### config.mk
export PLATFORM = asap7
export DESIGN_NAME = control_entrada_suma_flat
export DESIGN_NICKNAME = d
export VERILOG_FILES = /design/src/rtl/control_entrada_suma_pkg.sv /design/src/rtl/control_entrada_suma_if.sv /design/src/rtl/control_entrada_suma_escaner.sv /design/src/rtl/control_entrada_suma.sv /design/src/flat_wrapper.sv
export SDC_FILE = /design/constraint.sdc
export NUM_CORES = 1
export LEC_CHECK = 0
export BUFFER_PORTS_ARGS = -buffer_cell BUFx4_ASAP7_75t_R
export CORE_MARGIN = 1.2
export CORE_UTILIZATION = 35
export CORNER = BC
export CTS_CLUSTER_DIAMETER = 10
export DETAILED_ROUTE_END_ITERATION = 8
export PLACE_DENSITY = 0.63
export SETUP_SLACK_MARGIN = 10.0
export SLEW_MARGIN = 40
export SYNTH_ARGS = -nofsm -noshare
export SYNTH_HDL_FRONTEND = slang
export SYNTH_SLANG_ARGS = --single-unit
export TNS_END_PERCENT = 50
### constraint.sdc
# times in ps, capacitances in fF
create_clock -name clk -period 250 [get_ports clk]
set_clock_uncertainty 15 [all_clocks]
set_input_delay 37.5 -clock clk [delete_from_list [all_inputs] [get_ports clk]]
set_output_delay 37.5 -clock clk [all_outputs]
set_load 10 [all_outputs]
### src/rtl/control_entrada_suma_pkg.sv
// Shared types, key codes and helpers for the keypad sequencer of the 3-digit BCD adder.
package pkg_teclado;

  localparam logic [3:0] TECLA_MAS    = 4'hA;
  localparam logic [3:0] TECLA_IGUAL  = 4'hB;
  localparam logic [3:0] TECLA_BORRAR = 4'hC;

  typedef enum logic [1:0] {
    BARRIDO = 2'd0,
    REBOTE  = 2'd1,
    SOLTAR  = 2'd2
  } escaner_e;

  typedef enum logic [1:0] {
    ENTRADA_A = 2'd0,
    ENTRADA_B = 2'd1,
    RESULTADO = 2'd2
  } control_e;

  localparam logic [1:0] MOSTRAR_A    = 2'd0;
  localparam logic [1:0] MOSTRAR_B    = 2'd1;
  localparam logic [1:0] MOSTRAR_SUMA = 2'd2;

  // Row-major keypad layout; column index is the bit position on columnas.
  function automatic logic [3:0] decodifica(input logic [1:0] fila, input logic [1:0] col);
    logic [3:0] codigo;
    case ({fila, col})
      4'd0:    codigo = 4'h1;
      4'd1:    codigo = 4'h2;
      4'd2:    codigo = 4'h3;
      4'd3:    codigo = 4'hA;
      4'd4:    codigo = 4'h4;
      4'd5:    codigo = 4'h5;
      4'd6:    codigo = 4'h6;
      4'd7:    codigo = 4'hB;
      4'd8:    codigo = 4'h7;
      4'd9:    codigo = 4'h8;
      4'd10:   codigo = 4'h9;
      4'd11:   codigo = 4'hC;
      4'd12:   codigo = 4'hE;
      4'd13:   codigo = 4'h0;
      4'd14:   codigo = 4'hF;
      4'd15:   codigo = 4'hD;
      default: codigo = 4'h0;
    endcase
    return codigo;
  endfunction

  function automatic logic es_digito(input logic [3:0] codigo);
    return (codigo <= 4'd9);
  endfunction

  function automatic logic [1:0] mostrar_de(input control_e estado);
    logic [1:0] m;
    case (estado)
      ENTRADA_A: m = MOSTRAR_A;
      ENTRADA_B: m = MOSTRAR_B;
      RESULTADO: m = MOSTRAR_SUMA;
      default:   m = MOSTRAR_A;
    endcase
    return m;
  endfunction

endpackage

### src/rtl/control_entrada_suma_if.sv
// Operand/display bus from the keypad sequencer towards the BCD adder and display mux.
interface control_entrada_suma_if;
  logic [3:0] dig1_1;
  logic [3:0] dig1_2;
  logic [3:0] dig1_3;
  logic [3:0] dig2_1;
  logic [3:0] dig2_2;
  logic [3:0] dig2_3;
  logic [1:0] mostrar;
  logic       tecla_valida;
  logic [3:0] tecla_codigo;

  modport master (
    output dig1_1, dig1_2, dig1_3, dig2_1, dig2_2, dig2_3,
    output mostrar, tecla_valida, tecla_codigo
  );

  modport slave (
    input dig1_1, dig1_2, dig1_3, dig2_1, dig2_2, dig2_3,
    input mostrar, tecla_valida, tecla_codigo
  );
endinterface

### src/rtl/control_entrada_suma_escaner.sv
// Keypad scanner: column synchroniser, row scan, press/release debounce and key decode.
module teclado_escaner
  import pkg_teclado::*;
#(
  parameter int SCAN_TICKS     = 27000,
  parameter int DEBOUNCE_TICKS = 270000
) (
  input  logic       clk,
  input  logic       rst_n,
  input  logic [3:0] columnas_i,
  output logic [3:0] filas_o,
  output logic       tecla_valida_o,
  output logic [3:0] tecla_codigo_o
);

  localparam int MAX_TICKS = (SCAN_TICKS > DEBOUNCE_TICKS) ? SCAN_TICKS : DEBOUNCE_TICKS;
  localparam int CW = $clog2(MAX_TICKS + 1);
  localparam logic [CW-1:0] SCAN_LAST = CW'(SCAN_TICKS - 1);
  localparam logic [CW-1:0] DEB_LAST  = CW'(DEBOUNCE_TICKS - 1);

  logic [3:0]    col_meta_q, col_sync_q;
  escaner_e      estado_q, estado_d;
  logic [1:0]    fila_q, fila_d, col_q, col_d;
  logic [3:0]    filas_q;
  logic [CW-1:0] cnt_q, cnt_d;
  logic          valida_q, valida_d;
  logic [3:0]    codigo_q, codigo_d;
  logic          una_baja_s;
  logic [1:0]    col_baja_s;

  // Exactly one low column is a candidate key; anything else is noise or a chord.
  always_comb begin
    una_baja_s = 1'b1;
    col_baja_s = 2'd0;
    case (col_sync_q)
      4'b1110: col_baja_s = 2'd0;
      4'b1101: col_baja_s = 2'd1;
      4'b1011: col_baja_s = 2'd2;
      4'b0111: col_baja_s = 2'd3;
      default: una_baja_s = 1'b0;
    endcase
  end

  // Scan FSM next-state, counters and key event.
  always_comb begin
    estado_d = estado_q;
    fila_d   = fila_q;
    col_d    = col_q;
    cnt_d    = cnt_q;
    valida_d = 1'b0;
    codigo_d = codigo_q;
    case (estado_q)
      BARRIDO: begin
        if (cnt_q == SCAN_LAST) begin
          cnt_d = {CW{1'b0}};
          if (una_baja_s) begin
            estado_d = REBOTE;
            col_d    = col_baja_s;
          end else begin
            fila_d = fila_q + 2'd1;
          end
        end else begin
          cnt_d = cnt_q + CW'(1);
        end
      end
      REBOTE: begin
        if (una_baja_s && (col_baja_s == col_q)) begin
          if (cnt_q == DEB_LAST) begin
            estado_d = SOLTAR;
            cnt_d    = {CW{1'b0}};
            valida_d = 1'b1;
            codigo_d = decodifica(fila_q, col_q);
          end else begin
            cnt_d = cnt_q + CW'(1);
          end
        end else begin
          estado_d = BARRIDO;
          cnt_d    = {CW{1'b0}};
        end
      end
      SOLTAR: begin
        if (col_sync_q == 4'hF) begin
          if (cnt_q == DEB_LAST) begin
            estado_d = BARRIDO;
            fila_d   = fila_q + 2'd1;
            cnt_d    = {CW{1'b0}};
          end else begin
            cnt_d = cnt_q + CW'(1);
          end
        end else begin
          cnt_d = {CW{1'b0}};
        end
      end
      default: begin
        estado_d = BARRIDO;
        cnt_d    = {CW{1'b0}};
      end
    endcase
  end

  // State, synchroniser and registered outputs.
  always_ff @(posedge clk or negedge rst_n) begin
    if (!rst_n) begin
      col_meta_q <= 4'hF;
      col_sync_q <= 4'hF;
      estado_q   <= BARRIDO;
      fila_q     <= 2'd0;
      col_q      <= 2'd0;
      filas_q    <= 4'b1110;
      cnt_q      <= {CW{1'b0}};
      valida_q   <= 1'b0;
      codigo_q   <= 4'h0;
    end else begin
      col_meta_q <= columnas_i;
      col_sync_q <= col_meta_q;
      estado_q   <= estado_d;
      fila_q     <= fila_d;
      col_q      <= col_d;
      filas_q    <= ~(4'b0001 << fila_d);
      cnt_q      <= cnt_d;
      valida_q   <= valida_d;
      codigo_q   <= codigo_d;
    end
  end

  assign filas_o        = filas_q;
  assign tecla_valida_o = valida_q;
  assign tecla_codigo_o = codigo_q;

endmodule

### src/rtl/control_entrada_suma.sv
// Operand entry sequencer: keypad scanner plus control FSM that loads the BCD operands.
module control_entrada_suma
  import pkg_teclado::*;
#(
  parameter int SCAN_TICKS     = 27000,
  parameter int DEBOUNCE_TICKS = 270000
) (
  input  logic                   clk,
  input  logic                   rst_n,
  input  logic [3:0]             columnas,
  output logic [3:0]             filas,
  control_entrada_suma_if.master bus
);

  logic            valida_s;
  logic [3:0]      codigo_s;
  control_e        estado_q, estado_d;
  logic [2:0][3:0] a_q, a_d, b_q, b_d;
  logic [1:0]      na_q, na_d, nb_q, nb_d;
  logic [1:0]      mostrar_q;

  teclado_escaner #(
    .SCAN_TICKS     (SCAN_TICKS),
    .DEBOUNCE_TICKS (DEBOUNCE_TICKS)
  ) u_escaner (
    .clk            (clk),
    .rst_n          (rst_n),
    .columnas_i     (columnas),
    .filas_o        (filas),
    .tecla_valida_o (valida_s),
    .tecla_codigo_o (codigo_s)
  );

  // Control FSM: index 0 holds units; a full operand ignores further digits.
  always_comb begin
    estado_d = estado_q;
    a_d      = a_q;
    na_d     = na_q;
    b_d      = b_q;
    nb_d     = nb_q;
    if (valida_s) begin
      if (codigo_s == TECLA_BORRAR) begin
        estado_d = ENTRADA_A;
        a_d      = 12'h000;
        na_d     = 2'd0;
        b_d      = 12'h000;
        nb_d     = 2'd0;
      end else begin
        case (estado_q)
          ENTRADA_A: begin
            if (es_digito(codigo_s) && (na_q != 2'd3)) begin
              a_d  = {a_q[1:0], codigo_s};
              na_d = na_q + 2'd1;
            end else if (codigo_s == TECLA_MAS) begin
              estado_d = ENTRADA_B;
              b_d      = 12'h000;
              nb_d     = 2'd0;
            end else begin
              estado_d = estado_q;
            end
          end
          ENTRADA_B: begin
            if (es_digito(codigo_s) && (nb_q != 2'd3)) begin
              b_d  = {b_q[1:0], codigo_s};
              nb_d = nb_q + 2'd1;
            end else if (codigo_s == TECLA_IGUAL) begin
              estado_d = RESULTADO;
            end else begin
              estado_d = estado_q;
            end
          end
          RESULTADO: begin
            if (es_digito(codigo_s)) begin
              estado_d = ENTRADA_A;
              a_d      = {8'h00, codigo_s};
              na_d     = 2'd1;
              b_d      = 12'h000;
              nb_d     = 2'd0;
            end else begin
              estado_d = estado_q;
            end
          end
          default: estado_d = ENTRADA_A;
        endcase
      end
    end else begin
      estado_d = estado_q;
    end
  end

  // Control state, operand registers and display select.
  always_ff @(posedge clk or negedge rst_n) begin
    if (!rst_n) begin
      estado_q  <= ENTRADA_A;
      a_q       <= 12'h000;
      na_q      <= 2'd0;
      b_q       <= 12'h000;
      nb_q      <= 2'd0;
      mostrar_q <= MOSTRAR_A;
    end else begin
      estado_q  <= estado_d;
      a_q       <= a_d;
      na_q      <= na_d;
      b_q       <= b_d;
      nb_q      <= nb_d;
      mostrar_q <= mostrar_de(estado_d);
    end
  end

  assign bus.dig1_1       = a_q[0];
  assign bus.dig1_2       = a_q[1];
  assign bus.dig1_3       = a_q[2];
  assign bus.dig2_1       = b_q[0];
  assign bus.dig2_2       = b_q[1];
  assign bus.dig2_3       = b_q[2];
  assign bus.mostrar      = mostrar_q;
  assign bus.tecla_valida = valida_s;
  assign bus.tecla_codigo = codigo_s;

endmodule

### src/flat_wrapper.sv
// flat-port wrapper written by rule: the top's interface ports become plain ports
module control_entrada_suma_flat import pkg_teclado::*;
#(
  parameter int SCAN_TICKS     = 27000,
  parameter int DEBOUNCE_TICKS = 270000
)
  (clk, rst_n, columnas, filas, bus_dig1_1, bus_dig1_2, bus_dig1_3, bus_dig2_1, bus_dig2_2, bus_dig2_3, bus_mostrar, bus_tecla_valida, bus_tecla_codigo);
  control_entrada_suma_if bus_i ();
  input  logic clk;
  input  logic rst_n;
  input  logic [3:0] columnas;
  output logic [3:0] filas;
  output wire logic [$bits(bus_i.dig1_1)-1:0] bus_dig1_1;
  output wire logic [$bits(bus_i.dig1_2)-1:0] bus_dig1_2;
  output wire logic [$bits(bus_i.dig1_3)-1:0] bus_dig1_3;
  output wire logic [$bits(bus_i.dig2_1)-1:0] bus_dig2_1;
  output wire logic [$bits(bus_i.dig2_2)-1:0] bus_dig2_2;
  output wire logic [$bits(bus_i.dig2_3)-1:0] bus_dig2_3;
  output wire logic [$bits(bus_i.mostrar)-1:0] bus_mostrar;
  output wire logic [$bits(bus_i.tecla_valida)-1:0] bus_tecla_valida;
  output wire logic [$bits(bus_i.tecla_codigo)-1:0] bus_tecla_codigo;
  assign bus_dig1_1 = bus_i.dig1_1;
  assign bus_dig1_2 = bus_i.dig1_2;
  assign bus_dig1_3 = bus_i.dig1_3;
  assign bus_dig2_1 = bus_i.dig2_1;
  assign bus_dig2_2 = bus_i.dig2_2;
  assign bus_dig2_3 = bus_i.dig2_3;
  assign bus_mostrar = bus_i.mostrar;
  assign bus_tecla_valida = bus_i.tecla_valida;
  assign bus_tecla_codigo = bus_i.tecla_codigo;
  control_entrada_suma #(.SCAN_TICKS(SCAN_TICKS), .DEBOUNCE_TICKS(DEBOUNCE_TICKS)) u_core (.clk(clk), .rst_n(rst_n), .columnas(columnas), .filas(filas), .bus(bus_i));
endmodule
After elaboration in Yosys (flattened, before gate mapping)
Memory sizes are Yosys's and may differ from the RTL's. A register that Yosys moved wholly into a read port is not among the register bits.
Index checks and enable logic that the tools add are counted.
W data, S select, Z words.
{"block": "word_totals", "reg_bits": 70, "romBits": 64, "in_bits": 6, "wordCells": 120, "memories": 1}
{"block": "op_classes", "addsub": 4, "n_lt_le_gt_ge": 1, "n_eq_ne": 29, "n_shift": 1, "muxes": 51, "bitwise": 1, "reduce_logical": 14}
{"memory": "(name not given)", "words": 16, "width": 4, "read_ports": 1, "rd_clocked_by_memory_dff": 1, "write_ports": 0, "line_no": "control_entrada_suma_pkg.sv:27", "source": "case ({fila, col})"}
{"op": "$mux W12", "n": 8}
{"op": "$mux W19", "n": 4}
{"op": "$pmux W19 S3", "n": 1}
{"op": "$mux W2", "n": 25}
{"op": "$pmux W12 S3", "n": 1}
{"op": "$eq A4 B4 Y1 const B", "n": 7}
{"op": "$pmux W12 S2", "n": 1}
{"op": "$pmux W2 S3", "n": 4}
{"op": "$add A19 B1 Y19 const B", "n": 1}
{"op": "$eq A19 B15 Y1 const B", "n": 1}
{"op": "$eq A19 B19 Y1 const B", "n": 1}
{"op": "$ne A2 B2 Y1 const B", "n": 6}
{"op": "$ne A3 B1 Y1 const B", "n": 4}
{"op": "$pmux W2 S2", "n": 3}
{"op": "$add A2 B1 Y2 const B", "n": 3}
{"op": "$eq A2 B1 Y1 const B", "n": 3}
{"op": "$eq A2 B2 Y1 const B", "n": 3}
{"op": "$reduce_and A3 Y1", "n": 2}
{"op": "$reduce_and A6 Y1", "n": 1}
{"op": "$reduce_and A5 Y1", "n": 1}
{"op": "$eq A4 B3 Y1 const B", "n": 1}
{"op": "$le A4 B4 Y1 const B", "n": 1}
{"op": "$logic_not A2 Y1", "n": 2}
{"op": "$mux W1", "n": 4}
{"op": "other kinds (11)", "n": 13}

Logic depth before layout (Yosys ltp)
Gate-level depths: netlist of run 1.
{"block": "depth", "word_depth": 8, "mapped_depth": 10, "ltp_nobuf": 6}

Hierarchy
Synthesis of run 1 repeated with hierarchy kept, for this count alone.
{"block": "unflattened", "hier_cells": 399, "area_unflattened_um2": 57.941}
{"mod": "teclado_escaner", "instances": 1, "cells_each": 229, "area_each_um2": 33.038}
{"mod": "control_entrada_suma", "instances": 1, "cells_each": 170, "area_each_um2": 24.903}

Worst setup path after synthesis of run 1
No wires, ideal clock.
{"block": "synth_path", "kind": "reg-to-reg", "startpoint": "register u_core.u_escaner.codigo_q[0] (netlist: u_core.u_escaner.tecla_codigo_o[0])", "endpoint": "register u_core.b_q (netlist bit u_core.bus.dig2_2[2])", "arrival_time_ps": 238.6, "required_time_ps": 219.3, "setup_slack_ps": -19.3, "stages_incl_launch_ff": 10, "path_buffers": 3, "cell_sequence": "DFFASRHQNx1 > INVx1 > OR4x1 > BUFx3 > NAND2x1 > OA211x2 > BUFx3 > NAND2x1 > BUFx3 > OAI22x1"}
{"block": "synth_via", "elab_chain_cells": 4, "elab_cells_between_ends": 12, "cone_classes": "1 x order compare; 6 x eq/ne; 1 x mux; 4 x reduce/logical"}
{"element": "start: declaration", "line_no": "control_entrada_suma_escaner.sv:27", "source": "logic [3:0] codigo_q, codigo_d;"}
{"element": "$le A4 B4 Y1", "line_no": "control_entrada_suma_pkg.sv:50", "source": "return (codigo <= 4'd9);"}
{"element": "$logic_and A1 B1 Y1 (on tied branches)", "line_no": "control_entrada_suma.sv:63, control_entrada_suma.sv:51"}
{"element": "$ne A3 B1 Y1 (no line) or $ne A3 B2 Y1 (tied branches)"}
{"element": "$reduce_and A6 Y1 (no line)"}
{"element": "end signal: assignment", "line_no": "control_entrada_suma.sv:97", "source": "b_q <= 12'h000;"}
{"element": "end signal: assignment", "line_no": "control_entrada_suma.sv:104", "source": "b_q <= b_d;"}
{"element": "end: declaration", "line_no": "control_entrada_suma.sv:18", "source": "logic [2:0][3:0] a_q, a_d, b_q, b_d;"}
Parallel ways exist; a longest one is shown, timed or not.
A chain may end at the register's enable or synchronous reset.

Worst setup path after layout of run 1
{"block": "layout_path", "startpoint": "register u_core.u_escaner.cnt_q[4]", "endpoint": "register u_core.u_escaner.cnt_q[11]"}
{"block": "layout_via", "elab_chain_cells": 4, "elab_cells_between_ends": 8, "cone_classes": "1 x add/sub; 2 x eq/ne; 5 x mux"}
{"element": "start: declaration", "line_no": "control_entrada_suma_escaner.sv:25", "source": "logic [CW-1:0] cnt_q, cnt_d;"}
{"element": "start signal: assignment", "line_no": "control_entrada_suma_escaner.sv:110", "source": "cnt_q <= {CW{1'b0}};"}
{"element": "start signal: assignment", "line_no": "control_entrada_suma_escaner.sv:120", "source": "cnt_q <= cnt_d;"}
{"element": "$add A19 B1 Y19 or $eq A19 B19 Y1 (tied branches)"}
{"element": "$mux W19", "line_no": "control_entrada_suma_escaner.sv:68, control_entrada_suma_escaner.sv:83"}
{"element": "$mux W19 (on tied branches)", "line_no": "control_entrada_suma_escaner.sv:82, control_entrada_suma_escaner.sv:67"}
{"element": "$pmux W19 S3 *", "line_no": "control_entrada_suma_escaner.sv:52", "source": "case (estado_q)"}
{"element": "named net u_core.u_escaner.cnt_d[11]", "line_no": "control_entrada_suma_escaner.sv:25"}
Mark *: on every way through the listed nets, which the timed path passes. The rest lies on a longest branch.

==> summary.md, run 1 <==
| Metric | Value |
|---|---|
| Status | `complete, but fails checks` |
| Failing checks | `negative hold slack` |
| CTS Sinks | `between 70 and 80` |
| Peak supply drop | `3.14 mV` |
| CTS tree | `done` |
| Diodes inserted | `0` |
| Nets | `about 560` |
| Final count of pins violating max slew | `0` |
| Row Count | `between 40 and 50` |
| Count of cell types in the netlist | `36` |
| CTS Buf Count | `9` |
| Switching share of total power | `0.288` |
| CP Data Arrival Time | `257 ps` |
| Post-route ant nets | `0` |
| Die height | `between 15 and 20 um` |
| Via density | `6.17` |
| Synth Instances | `between 300 and 400` |
| H-tree levels | `3` |
| Final WL | `between 1000 and 1500 um` |
| Switching power | `about 0.18 mW` |
| Worst EP required | `between 200 and 300 ps` |
| Number of I/O pins | `just over 40` |
| Hold Path Class | `primary input to asynchronous set/reset pin` |
| Synth-to-layout area growth | `27.0%` |
| Worst r2r dst | `u_core.u_escaner.cnt_q[11]` |
| Clk slew on worst S/H paths | `around 17 ps` |
| Global route overflow | `0` |
| Iter 0 DRT Violations | `between 100 and 150` |
| Drt pass-1 iters | `3` |
| Clock tree buffer depth | `2` |
| Internal | `approximately 0.44 mW` |
| Number of global-route vias before repair | `~3,700` |
| Crit Path Category | `flop to flop` |
| Worst Tran Pin Value | `roughly 140 ps` |
| Post-layout minimum cycle time | `238 ps` |
| Initial Util | `0.361` |
| FF+latch count, synth | `74` |
| Syn. warnings | `1` |
| Sequential-to-total area share from yosys stat | `0.496` |
| Total track usage | `0.0576` |
| RR Startpoint | `u_core.u_escaner.cnt_q[4]` |
| WHS | `-3.37 ps` |
| Max_cap viols | `0` |
| Total power | `0.621 mW` |
| Syn Std Cell Area | `between 50 and 60 um^2` |
| Via count | `approximately 4,000` |
| Largest net degree at the start of global routing | `57` |
| Crit share post-route | `0.951` |
| Share of total power in the clock network | `0.507` |
| Syn Area/Cell | `0.144 um^2` |
| Register-to-Register Path Depth | `7` |
| IO Port Bufs | `40` |
| DRC | `0` |
| Worst slew margin | `0.574` |
| RSZ-0062 raised after global routing | `true` |
| PwrDens | `8640 mW/mm^2` |
| Most frequent cells in the layout | `DFFASRHQNx1 (74), TIEHIx1 (74), INVx1 (65)` |
| Setup Viol. Count Final | `0` |
| Placer Congestion | `~0.54` |
| Setup tns final | `0 ps` |
| Combinational share of power | `0.062` |
| Hold Fails Final Rpt | `1` |
| Leakage | `~40 nW` |
| Crit path max fanout | `4` |
| Total core area | `between 150 and 200 um^2` |
| Later-pin clock latency in the skew report | `around 48 ps` |
| Per-cell routed wire length | `around 1.6 um` |
| Die area | `228 um^2` |
| Share of layout cells above drive strength 1 | `0.296` |
| Die Wd | `15.1 um` |
| Synth async-reset ratio | `1.00` |
| Share of power burned in registers | `0.431` |
| Global-route wire length before repair | `~1700 um` |
| Top FF cell, synth | `DFFASRHQNx1` |
| Clk root buf | `BUFx4` |
| Maximum operating frequency | `about 4200 MHz` |
| Flop-to-flop setup slack | `~12 ps` |
| Detailed Place HPWL | `approximately 750 um` |
| Startpoint type of the worst setup path | `flop` |
| Worst Setup End Kind | `flop` |
## critical path: stages, from the launching register on
cell,delay [ps]
DFFASRHQNx1,49
OR3x1,28
BUFx3,16
OR3x1,27
OR2x2,23
OR3x1,28
XNOR2x2,23
AND2x2,14
## synth_stat cells (all sizes together), types with 2 or more instances
cell type	instances	area [um^2]
INV	67	2.95
NAND3	3	0.481
OA211	3	0.350
AOI21	5	0.583
DFFASRHQN	74	28.1
AO221	2	0.292
XOR2	2	0.321
OR5	4	0.467
AND4	5	0.510
XNOR2	6	0.977
BUF	19	1.59
AND3	22	1.92
NAND2	26	2.27
OAI22	10	1.46
AND2	13	1.20
OR3	33	2.89
AND5	2	0.233
OA21	14	1.43
OR4	16	1.63
AO21	24	2.10
OAI21	20	2.33
OR2	8	0.700
NOR2	8	0.700
## through the flow
stage	instance area (um^2)	utilization	setup WS, ps	hold slack [ps]	std cells
detailed placement	67.8	0.432	8.54	16.2	609
floorplan	60.0	-	-1.63	-3.29	466
CTS	70.5	0.449	13.3	0.411	636
finish	71.9	0.458	12.2	-3.37	652
global route	71.9	0.458	6.71	0.965	652
global placement	67.8	0.432	12.3	15.9	609
## timing repair
item	in CTS	in global routing
pin swaps	0	8
endpoints found under the hold margin	28	4
endpoints found under the setup margin	2	25
resized for setup	0	1
hold buffers	9	4
setup buffers	4	12
## sequential cells by signal (all words and copies together) (netlist names)
register	cells
u_core.estado_q	2
u_core.bus.dig2_3	4
u_core.u_escaner.tecla_valida_o	1
u_core.u_escaner.estado_q	2
u_core.bus.dig2_2	4
u_core.u_escaner.col_sync_q	4
u_core.u_escaner.col_meta_q	4
u_core.u_escaner.fila_q	2
u_core.bus.dig2_1	4
u_core.bus.dig1_1	4
u_core.bus.dig1_3	4
u_core.bus.dig1_2	4
u_core.nb_q	2
u_core.u_escaner.tecla_codigo_o	4
u_core.u_escaner.col_q	2
u_core.bus.mostrar	2
u_core.u_escaner.filas_o	4
u_core.u_escaner.cnt_q	19
u_core.na_q	2
## worst max-delay path by stage
stage	cells past startpoint	to	slack (ps)	startpoint
after floorplan	7	u_core.u_escaner.cnt_q[18]	-2	u_core.u_escaner.cnt_q[0]
after global placement	6	u_core.u_escaner.filas_o[2]	12	u_core.u_escaner.cnt_q[5]
after detailed placement	6	u_core.u_escaner.filas_o[0]	9	u_core.u_escaner.cnt_q[5]
after CTS	6	u_core.na_q[1]	13	u_core.u_escaner.tecla_codigo_o[1]
after global routing	7	u_core.u_escaner.cnt_q[11]	7	u_core.u_escaner.cnt_q[4]
final	7	u_core.u_escaner.cnt_q[11]	12	u_core.u_escaner.cnt_q[4]
## power by group through the flow
stage	Clock (mW)	Combinational, mW	Sequential [mW]
after floorplan	0	0.0184	0.275
after global placement	0	0.0315	0.275
after detailed placement	0	0.0319	0.276
after CTS	0.322	0.0349	0.268
after global routing	0.334	0.0417	0.267
final	0.315	0.0387	0.267
## per-layer routing
metal  track usage  up-vias  wire [um]
M1               -     1570          -
M2           0.126     2246        397
M3           0.118      189        542
M4          0.0235       19         80
M5          0.0121        0         13
M6               0        0          0
M7               0        -          0
## cell type report
| class | count | area, um^2 |
|---|---|---|
| clock buffer | 13 | 1.63 |
| fill | 799 | 85.1 |
| tap | 92 | 2.68 |
| inverter | 67 | 2.97 |
| tie | 74 | 3.24 |
| timing repair buffer | 99 | 9.17 |
| multi-input combinational | 232 | 24.0 |
| clock inverter | 1 | 0.0875 |
| sequential | 74 | 28.1 |
## kinds of logic after synthesis
family	synth area share
compound gates	0.171
xor+xnor	0.0229
buf+inv	0.0801
flops	0.496
other cells	0.000773
simple gates	0.230
Note: power is estimated with default switching activity, not from simulation.
==> inputs of run 2 (changes only) <==
- CORE_UTILIZATION: 35 -> 54
- PLACE_DENSITY: 0.63 -> 0.79
==> run 2 against run 1 <==
Against the previous run:
- the run still ends with negative hold slack unresolved
- sequential power is essentially flat
- via count shrank 2.4%
- register-to-register slack got worse by 2 ps
- combinational power barely moved
- non-clock buffer count decreased by 10
- fmax decreased by 0.85%
- sequential cell count unchanged
- hold slack improved by 1.4 ps
- total power fell by 13%
- global-route usage grew 1.8 points
- clock-buffer cell count shrank 4
- design area shrank 2.7%
- critical path type unchanged
==> summary.md, run 2 (synthesis results as in run 1) <==
| Metric | Value |
|---|---|
| Worst Path Buf+Inv | `1 (unchanged)` |
| Post-route ant nets | `0 (unchanged)` |
| Post-cts resize count | `0 (unchanged)` |
| Placer Congestion | `0.521 (was 0.537)` |
| Share of layout cells above drive strength 1 | `0.283 (was 0.296)` |
| Largest net degree at the start of global routing | `75 (was 57)` |
| IO Port Bufs | `40 (unchanged)` |
| Total core area | `101 um^2 (was 157 um^2)` |
| Number of global-route vias before repair | `3,766 (was 3,731)` |
| Iter 0 DRT Violations | `42 (was 132)` |
| Share of power burned in registers | `0.492 (was 0.431)` |
| Startpoint type of the worst setup path | `flop (unchanged)` |
| CTS Buf Count | `9 (unchanged)` |
| Hold Path Class | `primary input to asynchronous set/reset pin (unchanged)` |
| Later-pin clock latency in the skew report | `48 ps (about the same)` |
| Crit share post-route | `0.959 (was 0.951)` |
| CP Data Arrival Time | `270 ps (was 257 ps)` |
| Largest Register | `u_core.u_escaner.cnt_q (unchanged)` |
| Crit path max fanout | `19 (was 4)` |
| Wire length on M3 | `520 um (was 542 um)` |
| Clk root buf | `BUFx2 (was BUFx4)` |
| Largest register FFs | `19 (unchanged)` |
| Hold Fails Final Rpt | `3 (was 1)` |
| Combinational share of power | `0.072 (was 0.062)` |
| Most frequent cells in the layout | `DFFASRHQNx1 (74), TIEHIx1 (74), INVx1 (65) (unchanged)` |
| Share of total power in the clock network | `0.436 (was 0.507)` |
| Failing checks | `negative hold slack (unchanged)` |
| Worst slew margin | `0.487 (was 0.574)` |
| Die height | `12.6 um (was 15.1 um)` |
| Worst Tran Pin Value | `164 ps (was 136 ps)` |
| Via density | `6.28 (was 6.17)` |
| H-tree levels | `3 (unchanged)` |
| Clock tree buffer depth | `2 (unchanged)` |
| Fillers | `541 (was 799)` |
| Diodes inserted | `0 (unchanged)` |
| Switching share of total power | `0.369 (was 0.288)` |
| Post-layout minimum cycle time | `240 ps (was 238 ps)` |
| Max layer used | `M5 (unchanged)` |
| Via count | `3,926 (was 4,024)` |
| Leakage | `37.5 nW (was 39.4 nW)` |
| Row Count | `37 (was 46)` |
| Final Core Density | `0.689 (was 0.458)` |
| CTS Sinks | `74 (unchanged)` |
| Initial Util | `0.558 (was 0.361)` |
| Max_cap viols | `0 (unchanged)` |
| Drt pass-1 iters | `2 (was 3)` |
| Setup Viol. Count Final | `0 (unchanged)` |
| Die area | `160 um^2 (was 228 um^2)` |
| Peak supply drop | `3.52 mV (was 3.14 mV)` |
| Cells along the critical path | `OR4x1 > OR2x2 > OR4x1 > AO31x2 > AO22x1 > BUFx6f > AND2x2 (was OR3x1 > BUFx3 > OR3x1 > OR2x2 > OR3x1 > XNOR2x2 > AND2x2)` |
| WHS | `-1.97 ps (was -3.37 ps)` |
| Area of the multi-input gates | `24.0 um^2 (about the same)` |
| PwrDens | `7730 mW/mm^2 (was 8640 mW/mm^2)` |
| Placed insts | `590 (was 609)` |
| Nets | `553 (was 563)` |
| DRC | `0 (unchanged)` |
| Number of I/O pins | `41 (unchanged)` |
| RSZ-0062 raised after global routing | `true (unchanged)` |
| Clk slew on worst S/H paths | `30 ps (was 17 ps)` |
| Synth-to-layout area growth | `23.6% (was 27.0%)` |
| Die Wd | `12.6 um (was 15.1 um)` |
| Worst Setup End Kind | `flop (unchanged)` |
| CP peak stage delay | `48 ps (was 49 ps)` |
| Worst EP required | `280 ps (was 269 ps)` |
| Maximum operating frequency | `4170 MHz (was 4210 MHz)` |
| M2 Wirelength | `357 um (was 397 um)` |
| Crit Path Category | `flop to flop (unchanged)` |
| Internal | `0.341 mW (was 0.442 mW)` |
| CTS tree | `done (unchanged)` |
| DR WL M4 | `70 um (was 80 um)` |
| Detailed Place HPWL | `710 um (was 750 um)` |
| Global route overflow | `0 (unchanged)` |
| CP max stage cell | `DFFASRHQNx1 (unchanged)` |
| Final count of pins violating max slew | `0 (unchanged)` |
| Total track usage | `0.0757 (was 0.0576)` |
| Register area | `28.1 um^2 (unchanged)` |
| Finished Layout Cells | `625 (was 652)` |
| Per-cell routed wire length | `1.55 um (was 1.58 um)` |
| Global-route wire length before repair | `1640 um (was 1730 um)` |
| Most frequent CP cell | `OR4x1 (was OR3x1)` |
| Crit-path leading delay family | `simple AND/OR/NAND/NOR gates (unchanged)` |
| Status | `complete, but fails checks (unchanged)` |
| Final WL | `969 um (was 1030 um)` |
| Switching power | `0.199 mW (was 0.179 mW)` |
==> run 2: cell count changes in the layout (fill, tap and decap cells not counted), sizes merged <==
cell / delta
BUF: -14
INV: +5
==> run 2: power by group through the flow <==
stage	Combinational, mW	Sequential, mW	Clock [mW]
after detailed placement	0.0311	0.276	0
after CTS	0.0355	0.267	0.237
after global routing	0.0418	0.266	0.250
after global placement	0.0306	0.275	0
after floorplan	0.0184	0.275	0
final	0.0390	0.266	0.236
==> run 2: cell type report <==
cell class                 instances  share of cell area
multi-input combinational        232               0.343
clock inverter                     6             0.00751
tap                               74              0.0309
sequential                        74               0.401
timing repair buffer              89               0.119
inverter                          67              0.0425
tie                               74              0.0463
clock buffer                       9             0.00938
==> run 2: what timing repair did <==
action,4_1_cts,5_1_grt
hold buffers,13,0
hold endpoints to repair,9,0
setup buffers,1,6
gates cloned,0,0
endpoints found under the setup margin,2,27
pin swaps,0,2
==> run 2: final timing paths <==
path / from / slack [ps] / to / cells after the start
max in group asynchronous: rst_n / 141 / u_core.u_escaner.col_sync_q[3] / 2
hold reg to reg: u_core.u_escaner.col_meta_q[1] / 13 / u_core.u_escaner.col_sync_q[1] / 1
setup reg to reg: u_core.u_escaner.cnt_q[11] / 10 / u_core.u_escaner.cnt_q[4] / 7
hold / removal: rst_n / -2 / u_core.bus.dig2_2[2] / 2
setup / recovery: u_core.u_escaner.cnt_q[11] / 10 / u_core.u_escaner.cnt_q[4] / 7
min in group clk: columnas[0] / 11 / u_core.u_escaner.col_meta_q[0] / 4
==> run 2: metrics by stage <==
step	setup slack, ps	cell area, um^2	setup TNS [ps]	power [mW]
after global placement	15.0	67.1	0	0.306
after floorplan	-1.63	60.0	-1.63	0.293
final	10.2	69.9	0	0.541
after CTS	11.9	69.3	0	0.539
after global routing	7.46	69.9	0	0.558
after detailed placement	11.1	67.1	0	0.307
==> run 2: per-layer routing <==
metal  track usage  vias to the layer above
M1               -                     1552
M2           0.161                     2161
M3           0.163                      187
M4          0.0189                       26
M5          0.0250                        0
M6               0                        0
M7               0                        -
==> run 2: worst reg2reg max path: cells and delay by family, from the launching register on <==
family	cells	stage delay (ps)
simple gates	4	116
flops	1	48
compound gates	2	40
buf+inv	1	17
==> inputs of run 3 (changes only) <==
- CORE_MARGIN: 1.2 -> 1.5
==> run 3 against run 2 <==
Against the previous run:
- the run now ends clean
- non-clock buffer count up 9
- die area up 9.7%
- wire length up 1.1%
- via count up 0.84%
- design area up 1.4%
- clock-buffer cell count up 3
- utilization up 0.59 points
- sequential cell count unchanged
- register-to-register slack better by 2 ps
- sequential power about the same
- critical path type unchanged
- critical endpoint is now u_core.u_escaner.cnt_q[14]
- largest cell class unchanged
- largest power group unchanged
- highest routed layer unchanged
==> summary.md, run 3 (synthesis results as in run 1) <==
| Metric | Value |
|---|---|
| Worst Setup End Kind | `flop (unchanged)` |
| RSZ-0062 raised after global routing | `true (unchanged)` |
| Crit-path leading delay family | `simple AND/OR/NAND/NOR gates (unchanged)` |
| Final WL | `980 um (was 969 um)` |
| Crit path max fanout | `19 (unchanged)` |
| CP peak stage delay | `47 ps (was 48 ps)` |
| Fillers | `513 (was 541)` |
| Worst Path Buf+Inv | `1 (unchanged)` |
| Detailed Place HPWL | `727 um (was 710 um)` |
| Global route overflow | `0 (unchanged)` |
| Peak supply drop | `2.94 mV (was 3.52 mV)` |
| CTS Sinks | `74 (unchanged)` |
| CP max stage cell | `DFFASRHQNx1 (unchanged)` |
| Hold Fails Final Rpt | `0 (was 3)` |
| Maximum operating frequency | `4200 MHz (was 4170 MHz)` |
| Clock tree buffer depth | `2 (unchanged)` |
| Crit share post-route | `0.953 (was 0.959)` |
| H-tree levels | `3 (unchanged)` |
| Initial Util | `0.555 (was 0.558)` |
| Clk slew on worst S/H paths | `27 ps (was 30 ps)` |
| Die height | `13.2 um (was 12.6 um)` |
| Later-pin clock latency in the skew report | `47 ps (was 48 ps)` |
| WHS | `3.97 ps (was -1.97 ps)` |
| Post-layout minimum cycle time | `238 ps (was 240 ps)` |
| Leakage | `38.8 nW (was 37.5 nW)` |
| Final count of pins violating max slew | `0 (unchanged)` |
| Flop-to-flop setup slack | `12 ps (was 10 ps)` |
| Total power | `0.568 mW (was 0.541 mW)` |
| IO Port Bufs | `40 (unchanged)` |
| Die Wd | `13.2 um (was 12.6 um)` |
| Drt pass-1 iters | `4 (was 2)` |
| Critical Path Stages | `7 (unchanged)` |
| Synth-to-layout area growth | `25.3% (was 23.6%)` |
| Row Count | `37 (unchanged)` |
| Worst slew margin | `0.486 (was 0.487)` |
| Register-to-Register Path Depth | `7 (unchanged)` |
| Status | `complete, no violations (was complete, but fails checks)` |
| PwrDens | `8010 mW/mm^2 (was 7730 mW/mm^2)` |
| Total core area | `102 um^2 (was 101 um^2)` |
| Setup Viol. Count Final | `0 (unchanged)` |
| Area of the multi-input gates | `24.0 um^2 (unchanged)` |
| Post-route ant nets | `0 (unchanged)` |
| Worst r2r dst | `u_core.u_escaner.cnt_q[14] (was u_core.u_escaner.cnt_q[4])` |
| Nets | `562 (was 553)` |
| Finished Layout Cells | `635 (was 625)` |
| Register area | `28.1 um^2 (unchanged)` |
| Die area | `175 um^2 (was 160 um^2)` |
| Per-cell routed wire length | `1.54 um (was 1.55 um)` |
| Total track usage | `0.0699 (was 0.0757)` |
| Startpoint type of the worst setup path | `flop (unchanged)` |
| Iter 0 DRT Violations | `44 (was 42)` |
| DRC | `0 (unchanged)` |
| Largest net degree at the start of global routing | `75 (unchanged)` |
| Worst Tran Pin Value | `165 ps (was 164 ps)` |
| Most frequent CP cell | `OR4x1 (unchanged)` |
| Post-cts resize count | `0 (unchanged)` |
| Largest register FFs | `19 (unchanged)` |
| CTS Buf Count | `9 (unchanged)` |
| Placer Congestion | `0.529 (was 0.521)` |
| CTS tree | `done (unchanged)` |
| Diodes inserted | `0 (unchanged)` |
| Hold Path Class | `primary input to asynchronous set/reset pin (unchanged)` |
| Placed insts | `592 (was 590)` |
| Setup tns final | `0 ps (unchanged)` |
| Via density | `6.23 (was 6.28)` |
| Share of layout cells above drive strength 1 | `0.296 (was 0.283)` |
| Number of I/O pins | `41 (unchanged)` |
| Worst EP required | `278 ps (was 280 ps)` |
| Clk root buf | `BUFx2 (unchanged)` |
| Via count | `3,959 (was 3,926)` |
| Max_cap viols | `0 (unchanged)` |
| Crit Path Category | `flop to flop (unchanged)` |
| Global-route wire length before repair | `1670 um (was 1640 um)` |
| Number of global-route vias before repair | `3,763 (was 3,766)` |
| Most frequent cells in the layout | `DFFASRHQNx1 (74), TIEHIx1 (74), INVx1 (65) (unchanged)` |
| CP Data Arrival Time | `266 ps (was 270 ps)` |
| RR Startpoint | `u_core.u_escaner.cnt_q[11] (unchanged)` |
| Cells along the critical path | `OR4x1 > OR2x2 > OR4x1 > AO31x2 > AO22x1 > BUFx6f > AND2x2 (unchanged)` |
| Largest Register | `u_core.u_escaner.cnt_q (unchanged)` |
==> run 3: cell type report <==
type                            instances  share of cell area
Sequential cell                        74               0.396
Multi-Input combinational cell        232               0.339
Timing Repair Buffer                   98               0.127
Tie cell                               74              0.0457
Inverter                               67              0.0420
Tap cell                               74              0.0304
Clock buffer                           12              0.0160
Clock inverter                          4             0.00411
==> run 3: where the power goes <==
part / switching (mW) / internal, mW / total [mW]
registers: 0.00186 / 0.264 / 0.266
logic: 0.0270 / 0.0120 / 0.0391
clock network: 0.156 / 0.107 / 0.262
==> run 3: repair_timing <==
action	4_1_cts	5_1_grt
endpoints found under the setup margin	2	30
hold buffers	13	0
pin swaps	0	6
setup buffers	1	13
hold endpoints to repair	7	0
==> run 3: worst max path at each step <==
stage	endpoint	start	slack, ps
after floorplan	u_core.u_escaner.cnt_q[18]	u_core.u_escaner.cnt_q[0]	-2
after detailed placement	u_core.u_escaner.filas_o[2]	u_core.u_escaner.cnt_q[6]	11
final	u_core.u_escaner.cnt_q[14]	u_core.u_escaner.cnt_q[11]	12
after global routing	u_core.u_escaner.cnt_q[18]	u_core.u_escaner.cnt_q[2]	8
after CTS	u_core.u_escaner.cnt_q[16]	u_core.u_escaner.col_sync_q[1]	11
after global placement	u_core.u_escaner.filas_o[2]	u_core.u_escaner.cnt_q[6]	15
==> run 3: per-stage QoR <==
step	setup WS, ps	instance area [um^2]	util
final	11.8	70.9	0.695
after global routing	8.15	70.9	0.695
after CTS	10.9	69.8	0.684
after detailed placement	10.9	67.3	0.660
after global placement	14.9	67.3	0.660
after floorplan	-1.63	60.0	-
==> run 3: metal layers <==
layer | wire [um] | share of wire | GRT usage
M3 | 537 | 0.55 | 0.154
M4 | 73 | 0.074 | 0.0158
M5 | 20 | 0.020 | 0.0215
M7 | 0 | 0 | 0
M6 | 0 | 0 | 0
M2 | 349 | 0.36 | 0.147
==> run 3: worst reg2reg max path: stages (launching register included) <==
cell and delay, ps:
DFFASRHQNx1 47, OR4x1 32, OR2x2 21, OR4x1 39, AO31x2 19, AO22x1 20
BUFx6f 18, AND2x2 24
